## src/rtl/axis_gearbox_pkg.sv

```systemverilog
// rtl/axis_gearbox_pkg.sv - shared keep/count helpers for the byte-granular AXIS gearbox
package axis_gearbox_pkg;

  localparam int MAX_BYTES = 64;

  // Byte count of a packed keep; non-packed keeps are not screened here.
  function automatic int keep_to_count(input logic [MAX_BYTES-1:0] keep);
    int n;
    n = 0;
    for (int i = 0; i < MAX_BYTES; i++) begin
      n += int'(keep[i]);
    end
    return n;
  endfunction

  function automatic logic [MAX_BYTES-1:0] count_to_keep(input int n, input int width);
    logic [MAX_BYTES-1:0] k;
    k = '0;
    for (int i = 0; i < MAX_BYTES; i++) begin
      k[i] = (i < n) && (i < width);
    end
    return k;
  endfunction

endpackage

```

## src/rtl/axis_gearbox.sv

```systemverilog
// rtl/axis_gearbox.sv - AXIS width converter for arbitrary input/output byte widths
module axis_gearbox
  import axis_gearbox_pkg::*;
#(
  parameter int AXIS_I_BYTES = 3,
  parameter int AXIS_O_BYTES = 2,
  parameter int BUF_BYTES    = AXIS_I_BYTES + AXIS_O_BYTES
) (
  input  logic                      clk,
  input  logic                      sresetn,
  output logic                      axis_i_tready,
  input  logic                      axis_i_tvalid,
  input  logic                      axis_i_tlast,
  input  logic [AXIS_I_BYTES-1:0]   axis_i_tkeep,
  input  logic [8*AXIS_I_BYTES-1:0] axis_i_tdata,
  input  logic                      axis_o_tready,
  output logic                      axis_o_tvalid,
  output logic                      axis_o_tlast,
  output logic [AXIS_O_BYTES-1:0]   axis_o_tkeep,
  output logic [8*AXIS_O_BYTES-1:0] axis_o_tdata
);

  localparam int FW = $clog2(BUF_BYTES + 1);
  localparam int BW = 8 * BUF_BYTES;
  localparam logic [FW-1:0] I_ROOM = FW'(BUF_BYTES - AXIS_I_BYTES);
  localparam logic [FW-1:0] O_FILL = FW'(AXIS_O_BYTES);

  if (AXIS_I_BYTES < 1 || AXIS_O_BYTES < 1 ||
      AXIS_I_BYTES > MAX_BYTES || AXIS_O_BYTES > MAX_BYTES) begin : g_bad_width
    $error("axis_gearbox: byte widths must be in 1..%0d", MAX_BYTES);
  end
  if (BUF_BYTES < AXIS_I_BYTES + AXIS_O_BYTES) begin : g_bad_buf
    $error("axis_gearbox: BUF_BYTES must be >= AXIS_I_BYTES + AXIS_O_BYTES");
  end

  logic [BW-1:0]             buf_q, buf_next, ins_data, ins_mask;
  logic [8*AXIS_I_BYTES-1:0] in_mask;
  logic [FW-1:0]             fill_q, fill_next, pop, n_in, wr_base;
  logic                      last_pend_q, last_pend_next;
  logic                      i_fire, o_fire;

  for (genvar g = 0; g < AXIS_I_BYTES; g++) begin : g_in_mask
    assign in_mask[8*g +: 8] = {8{axis_i_tkeep[g]}};
  end

  // Ready depends only on registered state so no o_tready -> i_tready path exists.
  assign axis_i_tready = sresetn && !last_pend_q && (fill_q <= I_ROOM);
  assign axis_o_tvalid = sresetn && ((fill_q >= O_FILL) || last_pend_q);
  assign axis_o_tlast  = sresetn && last_pend_q && (fill_q <= O_FILL);
  assign axis_o_tkeep  = sresetn ? AXIS_O_BYTES'(count_to_keep(int'(fill_q), AXIS_O_BYTES)) : '0;
  assign axis_o_tdata  = buf_q[8*AXIS_O_BYTES-1:0];

  // Pop shifts the buffer down; new bytes land right after the survivors.
  always_comb begin
    i_fire         = axis_i_tvalid && axis_i_tready;
    o_fire         = axis_o_tvalid && axis_o_tready;
    n_in           = i_fire ? FW'(keep_to_count(MAX_BYTES'(axis_i_tkeep))) : '0;
    pop            = '0;
    if (o_fire) begin
      pop = (fill_q >= O_FILL) ? O_FILL : fill_q;
    end
    wr_base        = fill_q - pop;
    ins_data       = BW'(axis_i_tdata & in_mask) << {wr_base, 3'b000};
    ins_mask       = i_fire ? (BW'(in_mask) << {wr_base, 3'b000}) : '0;
    buf_next       = ((buf_q >> {pop, 3'b000}) & ~ins_mask) | (ins_data & ins_mask);
    fill_next      = fill_q - pop + n_in;
    last_pend_next = last_pend_q;
    if (o_fire && axis_o_tlast) begin
      last_pend_next = 1'b0;
    end
    if (i_fire && axis_i_tlast) begin
      last_pend_next = 1'b1;
    end
  end

  always_ff @(posedge clk) begin
    buf_q <= buf_next;
    if (!sresetn) begin
      fill_q      <= '0;
      last_pend_q <= 1'b0;
    end else begin
      fill_q      <= fill_next;
      last_pend_q <= last_pend_next;
    end
  end

endmodule

```

## config.mk

```make
export PLATFORM = ihp-sg13g2
export DESIGN_NAME = axis_gearbox
export DESIGN_NICKNAME = d
export VERILOG_FILES = /design/src/rtl/axis_gearbox_pkg.sv /design/src/rtl/axis_gearbox.sv
export SDC_FILE = /design/constraint.sdc
export NUM_CORES = 1
export LEC_CHECK = 0
export BUFFER_PORTS_ARGS = -buffer_cell sg13g2_buf_2
export CORE_UTILIZATION = 63
export DETAILED_ROUTE_END_ITERATION = 7
export PLACE_DENSITY = 0.88
export REMOVE_ABC_BUFFERS = 1
export SYNTH_ARGS = -nofsm -noshare
export SYNTH_HDL_FRONTEND = slang
export SYNTH_SLANG_ARGS = --single-unit
```

## constraint.sdc

```tcl
create_clock -name clk -period 3.1 [get_ports clk]
set_input_delay 0.465 -clock clk [delete_from_list [all_inputs] [get_ports clk]]
set_output_delay 0.465 -clock clk [all_outputs]
set_load 0.05 [all_outputs]
```

==> results of run 1 <==
-- flip-flops by register name (all words and copies together), names as in the netlist --
| name | count |
|---|---|
| buf_q | 40 |
| fill_q | 3 |
| last_pend_q | 1 |
-- worst reg2reg max path, delay by kind of cell, from the launching register on --
family / cells / stage delay, ps
and+or+nand+nor: 4 / 1020
DFF: 1 / 250
muxes: 1 / 250
buffers and inverters: 1 / 210
-- cell families (layout without fill, tap and decap cells) --
kind of cell	after synthesis	in the layout	share of synthesized area, %
other	1	44	0.120
and+or+nand+nor	138	138	20.1
AOI/OAI and AO/OA	110	110	17.7
muxes	46	46	13.8
DFF	44	44	35.7
buffers and inverters	63	103	11.6
xor gates and xnor gates	4	4	0.962
-- power groups by stage --
stage	sequential [mW]	combinational, mW	clock (mW)
after floorplan	1.07	0.208	0
after global routing	0.975	0.477	0.275
after detailed placement	0.977	0.436	0
after CTS	0.967	0.438	0.251
after global placement	0.973	0.424	0
final	0.967	0.439	0.243
-- worst paths after layout --
check | start | endpoint | slack (ps)
setup reg to reg | fill_q[2]$_SDFF_PN0_ | buf_q[3]$_DFF_P_ | 1260
hold reg to reg | buf_q[35]$_DFF_P_ | buf_q[19]$_DFF_P_ | 410
hold / removal | buf_q[35]$_DFF_P_ | buf_q[19]$_DFF_P_ | 410
setup / recovery | sresetn | buf_q[3]$_DFF_P_ | 1150
-- layer usage --
layer,part of all wire [%],GRT usage (%),up-vias
Metal1,-,-,1570
Metal2,49,25.7,1371
Metal3,42,14.9,186
Metal4,8.4,0.427,17
Metal5,0.63,0,-
-- cell usage in the layout, fill, tap and decap left out, types with 3 or more instances in the layout --
| cell type | Yosys | layout |
|---|---|---|
| sg13g2_buf_2 | 7 | 52 |
| sg13g2_o21ai_1 | 51 | 51 |
| sg13g2_mux2_1 | 46 | 46 |
| sg13g2_dfrbpq_1 | 44 | 44 |
| sg13g2_tiehi | 1 | 44 |
| sg13g2_nand2_1 | 42 | 42 |
| sg13g2_a22oi_1 | 32 | 32 |
| sg13g2_buf_1 | 34 | 32 |
| sg13g2_and2_1 | 31 | 31 |
| sg13g2_nand3_1 | 29 | 29 |
| sg13g2_a21oi_1 | 24 | 24 |
| sg13g2_nor2_1 | 11 | 11 |
| sg13g2_inv_1 | 6 | 10 |
| sg13g2_buf_4 | 7 | 9 |
| sg13g2_nand4_1 | 6 | 6 |
| sg13g2_and3_1 | 3 | 3 |
| sg13g2_xnor2_1 | 3 | 3 |
-- stage by stage --
stage               instances  setup WS [ps]  cell area [µm²]  total power, mW  utilization (%)
finish                    489           1150             6540             1.65             71.0
global route              489           1080             6540             1.73             71.0
detailed placement        476            929             6390             1.41             69.4
floorplan                 392            935             5680             1.28                -
CTS                       489           1180             6540             1.66             71.0
global placement          476            993             6390             1.40             69.4
-- area by class of cell --
type | instances | area (µm²)
clock buffers | 9 | 131
clock inverters | 4 | 21.8
fillers | 457 | 2670
inverters | 6 | 32.7
multi-input cells | 298 | 3180
flip-flops and latches | 44 | 2160
tie cells | 44 | 319
repair buffers | 84 | 704
==> summary.md, run 1 <==
The reported leakage power came out at 198 nW. The core region is 9210 µm². The run gives 409 ps as the worst hold margin. The clock drives 44 sinks.

The iteration-0 DRC count of the detailed router came out at 330. Root cell of the clock tree: sg13g2_buf_4. The pin slew with the least headroom to its limit is 608 ps, and the post-synthesis cell area is 6040 µm². Once the floorplan was initialized, standard cells occupied 65.6% of the core. Sequential fraction of the synthesis area: 35.7%. Global routing used 9.92% of the available tracks. CTS built an H-tree with a depth of 3. Site row count: 25.

The internal power was 1.20 mW; the gate count of the mapped netlist was 406. At the end of routability-driven placement, the weighted congestion stood at 0.511. The tools report the nature of the critical path startpoint as an input port. The setup-violating endpoint count in the final report was 0; the maximum number of buffers from clock root to sink was 2. The tools report the number of antenna violations at the first check in global routing as 0.

Subtracting the final worst setup slack from the clock period gives 1950 ps. At the end of the flow, the number of nets in the layout was 519. After synthesis, the mean cell area works out to 14.9 µm². The power density over the cells came out at 252 nW/µm².

The count of nets left with antenna violations once routing finished came out at 0. The setup path with the least slack is of type input port to flop. Count of buffers inserted at the top-level ports: 52.

The run gives 0 as the global-route congestion overflow total. The standard cell with the maximum stage delay on the critical path was sg13g2_nand3_1. The top flip-flop cell by instance count after synthesis is sg13g2_dfrbpq_1. The largest total area in the synthesized netlist belongs to sg13g2_dfrbpq_1. The clock-pin slew on the worst setup and hold paths was 50 ps; the count of buffers added by post-CTS timing repair for setup was 0.

Maximum fanout count along the critical path: 8. The run gives 26.6% as the fraction of power consumed by combinational cells. Relative to the synthesized area, the layout overhead comes to 8.29%. The number of diodes was 0; the worst-case vdd ir drop was 0.00215 V. The die is 133 µm wide.

Category of cells accounting for the largest share of critical-path delay: simple AND/OR/NAND/NOR gates. Measured in cells, the most critical reg-to-reg path has a length of 6. Cell with the most instances after synthesis: sg13g2_o21ai_1. The run gives 6100 µm as the detailed-routing wirelength on Metal2. After legalization and detailed placement, the total HPWL measured 9580 µm. The cell that appears most often on the critical path is sg13g2_nand3_1.

The combined buffer and inverter count along the critical path was 2. The run gives 1 as the number of synthesis warnings. Timing would allow up to 512 MHz. The hold violation count in the final report is 0, and the routed via count divided by cell count is 6.43. After detailed routing, the Metal3 layer carries 5210 µm of wire. The number of cells upsized or downsized after cts is 0, and the number of cells on the worst hold path is 2. The total number of cells along the worst setup path came out at 7.

Of the total power, registers draw 58.6%. The analysis attributes to net switching a power of 0.450 mW. The detail-routed net length per standard cell came out at 25.4 µm.

Of the total power, the share spent switching nets is 27.3%. The pre-antenna-repair detailed-routing pass consisted of 5 iterations. TritonCTS built the clock tree.

Buffers inserted to repair hold after CTS numbered 0. Setup repair after global routing left no endpoint under its margin. STA puts the critical path data arrival time at 2070 ps.

Ranked by total cell area, the synthesized netlist is headed by sg13g2_dfrbpq_1 36%, sg13g2_mux2_1 14%, sg13g2_o21ai_1 7.7%, sg13g2_a22oi_1 5.8%, sg13g2_nand2_1 5.0%. The fraction of final layout cells sized beyond drive strength 1 is 13.7%. The floorplan step defined a die boundary enclosing 17700 µm². Metal4 wire length: 1050 µm. The synthesized design contains 44 register bits.

The tools report the headroom to the max-slew limit as 75.8%. The final setup skew came out at 7.82 ps. In this run the biggest area consumer among cell types represents 35.7% of the synthesized area. Summed over all failing endpoints, the final setup total negative slack is 0 ps. The number of clock buffers added by TritonCTS is 9. During I/O placement, the number of pins put on the boundary was 53. The critical path data required time was 3210 ps. The number of max-slew violations in the final report was 0; the total via count in the routed design was 3144. Counting instances in the post-synthesis netlist gives the leading cell types as 51 x sg13g2_o21ai_1, 46 x sg13g2_mux2_1, 44 x sg13g2_dfrbpq_1.

The largest single stage delay on the critical path is 520 ps. Traced cell by cell, the critical path runs through buf_2, nor2b_2, nand3_1, buf_1, nand2_2, nand3_1, mux2_1. For this run, design rule violations remaining after detail routing come to 0. For the number of max-fanout violations in the final report, the log shows 0.

Via count of the first global-routing pass: 3050. Entering global routing, the biggest net connects 9 pins. Summed over all layers, the routed wires come to 12400 µm. The clock network power share is 14.7%. The worst setup path is captured at a flop. In this run the worst hold path is classified as flop to flop. The run gives 19700 µm as the first-pass GRT wire length.

The floorplan step set the die height to 133 µm. After synthesis, the netlist uses 33 different library cells. The max-cap violation count is 0.

The flow ran to the end, and the final reports show no timing, DRC or antenna violations. Of the available clock period, the critical path in the final layout requires 63.0%. The flow inserted 0 tap cells. The worst-skew pair later-pin latency is 240 ps.
Note: power is estimated with default switching activity, not from simulation.
==> run 2: changes to the inputs <==
CORE_UTILIZATION = 53   (was 63)
PLACE_DENSITY = 0.78   (was 0.88)
clock period = 1.7 ns   (was 3.1 ns; I/O delays follow)
==> run 2 against run 1 <==
Against the previous run:
- critical path depth is 1 lower
- combinational power is 84% higher
- via count is 3.0% higher
- cell count is 2.7% higher
- sequential share of layout area is 0.53 points lower
- register-to-register slack worse by 1100 ps
- die area is 14% higher
- global-route usage is 0.75 points lower
- sequential power is 83% higher
- critical path type is now flop to flop
==> summary.md, run 2 (same netlist as run 1, synthesis figures left out) <==
Measured in cells, the most critical reg-to-reg path has a length of 6. Across every metal layer, demand over resource in global routing totals 9.16%. Summing all non-filler instances in the final layout gives an area of 6650 µm².

Global routing consumed, on the Metal3 layer, 14.2% of the routing resources. Initial standard-cell utilization of the core: 55.8%. Walking the worst path, the cells encountered are nor2b_2, nand3_1, nand2_2, mux2_1, and2_1, mux2_1. Ranked by flip-flop count, first place goes to buf_q. Clock-pin slew was measured on the worst setup and hold paths at 50 ps.

The placed wire-length estimate after detailed placement came out at 10100 µm. The die covers 20100 µm². The H-tree generated during clock tree synthesis spans 3 levels. Kind of critical path: flop to flop. TritonCTS built the clock tree. The maximum fanout count along the critical path came out at 8. The number of detailed-route iterations in the first pass was 4; the power density over the cells was 454 nW/µm². For this run, global-route usage on Metal2 was measured as 23.2%. The delay of the slowest cell on the worst path was 290 ps. For the number of nets still failing antenna checks after routing, the log shows 0. Once layout is complete, the utilization of the core stands at 61.4%.

The tools report the number of diodes as 0. In this run, the number of DRC markers left after iteration 0 of detailed routing was 285. The arrival time of data at the critical path endpoint is 1680 ps.

The global-route congestion overflow total was 0; the reported leakage power was 290 nW. The congestion estimate from routability-driven global placement came to 0.509. Most common cell type on the critical path: sg13g2_mux2_1. Setup repair after global routing left no endpoint under its margin. The destination of the critical timing path is buf_q[9]$_DFF_P_.

The global routing stage identified its most utilized layer as Metal2. The number of cells upsized or downsized after cts is 0, and the pin slew with the least headroom to its limit is 319 ps. The largest registers in the layout are buf_q x40, fill_q x3, last_pend_q x1. The number of placed instances, taps included, is 489. The final non-filler cell total was 502. Relative to the synthesized area, the layout overhead comes to 10.1%.

Of the cells placed in the final design, the portion with a size suffix greater than 1 is 14.7%. Across all register-to-register paths, the minimum setup slack is 140 ps. The final layout contains 532 nets. The flip-flop count of the largest register, all copies and words added is 40. In this run the vertical extent of the chip is 142 µm. In this run the standard cell core region covers 10800 µm².

The number of max-fanout violations in the final report is 0, and the final critical delay including setup and external delays is 1560 ps. In the global route stage, Metal4 resource usage came out at 0.347%. After clock tree synthesis, the flow added hold-fix buffers numbering 0. Summing internal, switching and leakage power gives 3.02 mW. The library cell used most frequently in the layout, excluding fill and tap cells, is sg13g2_buf_2.

The placed instances occupy a cell area of 6490 µm². The clock passes through at most 2 buffers. In this run the tightest slew margin relative to its limit is 87.3%. The hold violation count in the final report was 0.

The tool flagged a number of max-cap violations equal to 0. On the critical path, the stage with the largest delay is an instance of sg13g2_and2_1. The routed wire length came out at 13200 µm. STA classifies the critical path startpoint as a flop. The tree is rooted in a sg13g2_buf_4.

Count of buffers inserted at the top-level ports: 52. The run gives 0 as the setup-violating endpoint count in the final report. Using the TritonRoute via totals, the vias-per-cell ratio works out to 6.45.

The floorplan has 27 rows. The number of max-slew violations in the final report came out at 0. Tracing the worst setup path back leads to its startpoint at fill_q[2]$_SDFF_PN0_.

The capturing element type of the critical path was a flop. The worst path uses 92.0% of the clock period. The library cells used most frequently in the layout, excluding fill and tap cells, are 59 x sg13g2_buf_2, 51 x sg13g2_o21ai_1, 46 x sg13g2_mux2_1. 53 I/O pins were placed.

Static timing analysis puts the maximum clock frequency at 639 MHz. The tools report the via count of the first global-routing pass as 3168. The number of buffers added by the clock tree synthesis step was 9.

For this run, design rule violations remaining after detail routing come to 0. Floorplan die width: 142 µm. Worst-skew pair later-pin latency: 240 ps. In this run the worst hold path is classified as input port to flop. The tools report the reg-to-reg critical path startpoint as fill_q[2]$_SDFF_PN0_. The run finished with clean final reports. Clock skew on the completed layout was measured at 4.90 ps.

The design received a total of 0 well taps at floorplan. The routed layout has 3239 vias. In this run the critical register-to-register path is captured at buf_q[9]$_DFF_P_.

The tools report the critical path data required time as 1820 ps. The detail-routed net length per standard cell is 26.2 µm, and the count of buffers added by post-CTS timing repair for setup is 0. The first global-routing pass estimated 20500 µm of wire.

Entering global routing, the biggest net connects 9 pins. The count of clock tree sinks is 44, and the worst-case vdd ir drop is 0.00387 V. The number of antenna violations at the first check in global routing came out at 0.
==> run 2: layer usage <==
metal   routed length [µm]  vias to the layer above
Metal2                6140                     1475
Metal1                   -                     1605
Metal3                5790                      155
Metal4                1200                        4
Metal5                  32                        -
==> run 2: how the worst min path moves through the flow <==
stage                               endpoint  slack, ps  depth (start not counted)         startpoint
finish              last_pend_q$_SDFFE_PN0P_        220                          3       axis_i_tlast
global route                buf_q[6]$_DFF_P_        210                          2    axis_i_tdata[6]
CTS                 last_pend_q$_SDFFE_PN0P_        200                          3       axis_i_tlast
detailed placement         buf_q[20]$_DFF_P_        380                          2  buf_q[36]$_DFF_P_
global placement           buf_q[19]$_DFF_P_        390                          2  buf_q[35]$_DFF_P_
floorplan                  buf_q[18]$_DFF_P_        360                          2  buf_q[34]$_DFF_P_
==> run 2: report_power, final <==
group / internal (mW) / switching, mW / total (mW)
clock: 0.202 / 0.246 / 0.448
sequential: 1.67 / 0.0933 / 1.77
combinational: 0.316 / 0.490 / 0.806
==> run 2: cell type report <==
type / instances / area, µm²
Clock buffer: 9 / 131
Clock inverter: 4 / 21.8
Fill cell: 599 / 4180
Inverter: 6 / 32.7
Multi-Input combinational cell: 298 / 3180
Sequential cell: 44 / 2160
Tie cell: 44 / 319
Timing Repair Buffer: 97 / 811
==> run 2: worst max-delay path: cells and delay by family, from the launching register on <==
family / cells / cell delay, ps
flops: 1 / 250
mux: 2 / 360
simple gates: 4 / 840
==> run 2: stage by stage <==
stage | hold slack (ps) | worst slack [ps] | TNS, ps
final | 216 | 136 | 0
after global routing | 206 | 33.9 | 0
after CTS | 205 | 174 | 0
after detailed placement | 384 | 37.4 | 0
after global placement | 389 | 126 | 0
after floorplan | 359 | -255 | -5940
==> run 3: changes to the inputs <==
CORE_UTILIZATION = 50   (was 53)
PLACE_DENSITY = 0.71   (was 0.78)
==> run 3 against run 2 <==
Against the previous run:
- first-iteration DRC count down 9.1%
- cell count is 1.2% higher
- non-clock buffer count is 6 higher
- die area rose by 4.5%
- total power rose by 0.16%
==> summary.md, run 3 (same netlist as run 1, synthesis figures left out) <==
The logs give 742 µm for the Metal4 wire length and 0 for the number of max-fanout violations in the final report. Type of the tightest min-delay check: input port to flop. The count of buffers added by post-CTS timing repair for setup is 0, and the total number of cells along the worst setup path is 6.

From left edge to right edge, the die measures 145 µm. Dividing total power by cell area gives a power density of 451 nW/µm². In this run the power spent charging and discharging nets is 0.830 mW. After routing the design area is 6700 µm². The run finished with clean final reports.

The global-route congestion overflow total was 0; the aggregate global-route resource usage was 8.66%. The category of cells accounting for the largest share of critical-path delay was simple AND/OR/NAND/NOR gates. Per report_power, the combinational group accounts for 26.7% of the total.

The routed wire length is 13200 µm. Data on the critical path is required at its endpoint by 1820 ps. For the setup-violating endpoint count in the final report, the log shows 0. The height of the chip came out at 145 µm. The logs give 0 for the number of antenna violations at the first check in global routing and 0 for the hold-fix buffer count after cts. The number of cells upsized or downsized after cts was 0; the register area was 2160 µm². The max-cap violation count came out at 0. The worst setup path is captured at a flop. Worst hold margin: 209 ps. The routed via count divided by cell count came out at 6.23. The share of total power dissipated in sequential elements is 58.4%. The via count of the first global-routing pass came out at 3189. The library cell used most frequently in the layout, excluding fill and tap cells, is sg13g2_buf_2. Net switching is 27.4% of the power. In this run the worst path has a maximum fanout of 8. Fraction of final layout cells sized beyond drive strength 1: 14.8%. At the end of routability-driven placement, the weighted congestion stood at 0.501. For this run, the top clock speed supported by timing is 639 MHz. The number of max-slew violations in the final report is 0, and the number of cells on the worst hold path is 3. Across the VDD grid, the largest voltage drop is 0.00393 V.

Entering global routing, the biggest net connects 9 pins. TritonCTS created 9 clock buffers. The clock-pin slew on the worst setup and hold paths was 50 ps. Nature of the critical path startpoint: a flop.

During tapcell insertion the tool placed 0 well taps. In this run the cell area measured after placement is 6550 µm². The hold violation count in the final report is 0, and the delay of the slowest cell on the worst path is 280 ps. In the final layout, the registers with the most flip-flops are buf_q x40, fill_q x3, last_pend_q x1. CTS placed an instance of sg13g2_buf_4 at the clock tree root.

Traced cell by cell, the critical path runs through nor2b_2, nand3_1, nand2_2, mux2_1, and2_1, mux2_1. 53 I/O pins were placed. Area of the die: 21000 µm².

The most common cell type on the critical path is sg13g2_mux2_1. In this run, the number of DRC markers left after iteration 0 of detailed routing was 259. After layout, the worst path uses 92.0% of the clock period. For this run, the post-layout net count is 538. The placed wire-length estimate after detailed placement is 10300 µm. The final critical delay including setup and external delays was 1560 ps. The clock passes through at most 2 buffers. Worst reg2reg path depth: 6. The H-tree was split into 3 levels. The site row count came out at 28.

After filler insertion, the fill cell instance count of the layout stands at 667. After detailed routing, the wire length on Metal2 is 6480 µm. Kind of critical path: flop to flop. The tools report the final setup skew as 8.32 ps.

The logs give 3180 µm² for the area of the multi-input gates and 2.19 mW for the internal power. Setup repair after global routing left no endpoint under its margin. The logs give 0 for the number of nets still failing antenna checks after routing and 240 ps for the worst-skew pair later-pin latency.

The combined buffer and inverter count along the critical path was 0. Dividing the detail-routed wire length by the instance count gives 26.0 µm. In this run the static leakage power is 333 nW. 0 antenna diodes ended up in the layout. The slowest stage of the critical path is the sg13g2_nand3_1 cell. The tools report the arrival time of data at the critical path endpoint as 1680 ps.

The top cell types in the final layout, fill and taps aside, are 58 x sg13g2_buf_2, 51 x sg13g2_o21ai_1, 46 x sg13g2_mux2_1. The routed layout has 3165 vias. The run gives 0 ps as the aggregate negative setup slack.

The register with the most flip-flops in the final layout is buf_q. The clock drives 44 sinks. The clock network burns 14.9% of the power.

The number of detailed-route iterations in the first pass is 4. For this configuration, the core starts out at a cell density of 52.1%. The final non-filler cell total is 508. The headroom to the max-slew limit came out at 87.2%. During placement, the flow inserted port buffers numbering 52. The first global-routing pass estimated 20800 µm of wire. The pin slew with the least headroom to its limit works out to 321 ps. The core region is 11600 µm². After detailed routing, the number of remaining DRC violations is 0. The register with the most flip-flops in the layout has 40 of them.

The length of routed Metal3 wiring is 5970 µm, and the relative area change from synthesis to final layout is 11.0%. After detailed placement, the design holds a cell count of 495. TritonCTS built the clock tree.
run 3: cell count changes in the layout (fill, tap and decap cells not counted):
cell | previous run | this run
sg13g2_buf_1 | 38 | 43
sg13g2_buf_2 | 59 | 58
sg13g2_buf_4 | 9 | 11
run 3: path summary, 6_finish.rpt:
kind                        start                        to  slack [ps]
max          fill_q[2]$_SDFF_PN0_         buf_q[13]$_DFF_P_         140
min                  axis_i_tlast  last_pend_q$_SDFFE_PN0P_         210
max reg2reg  fill_q[2]$_SDFF_PN0_         buf_q[13]$_DFF_P_         140
min reg2reg     buf_q[32]$_DFF_P_         buf_q[16]$_DFF_P_         400
run 3: cell type report:
class | instances | share of cell area [%]
Inverter | 6 | 0.487
Tie cell | 44 | 4.76
Sequential cell | 44 | 32.2
Timing Repair Buffer | 103 | 12.9
Multi-Input combinational cell | 298 | 47.4
Clock inverter | 4 | 0.325
Clock buffer | 9 | 1.95
run 3: stage by stage:
stage / power (mW) / utilization, % / setup slack (ps)
global route: 3.17 / 57.9 / 14.8
detailed placement: 2.59 / 56.5 / -3.18
floorplan: 2.33 / - / -255
global placement: 2.57 / 56.5 / 79.5
finish: 3.02 / 57.9 / 135
CTS: 3.04 / 57.9 / 135
run 3: layer usage:
layer   track usage, %  up-vias  part of all wire (%)
Metal3            13.8      132                    45
Metal1               -     1611                     -
Metal5               0        -                     0
Metal2            21.4     1422                    49
Metal4           0.415        0                   5.6
run 3: worst min-delay path, stage by stage:
cell and delay (ps):
sg13g2_buf_2 60, sg13g2_nand3_1 40, sg13g2_a221oi_1 60
run 3: power by group through the flow:
stage,logic [mW],registers (mW),clock network (mW)
global placement,0.788,1.78,0
finish,0.807,1.77,0.452
floorplan,0.379,1.95,0
CTS,0.807,1.77,0.463
global route,0.882,1.78,0.504
detailed placement,0.804,1.78,0
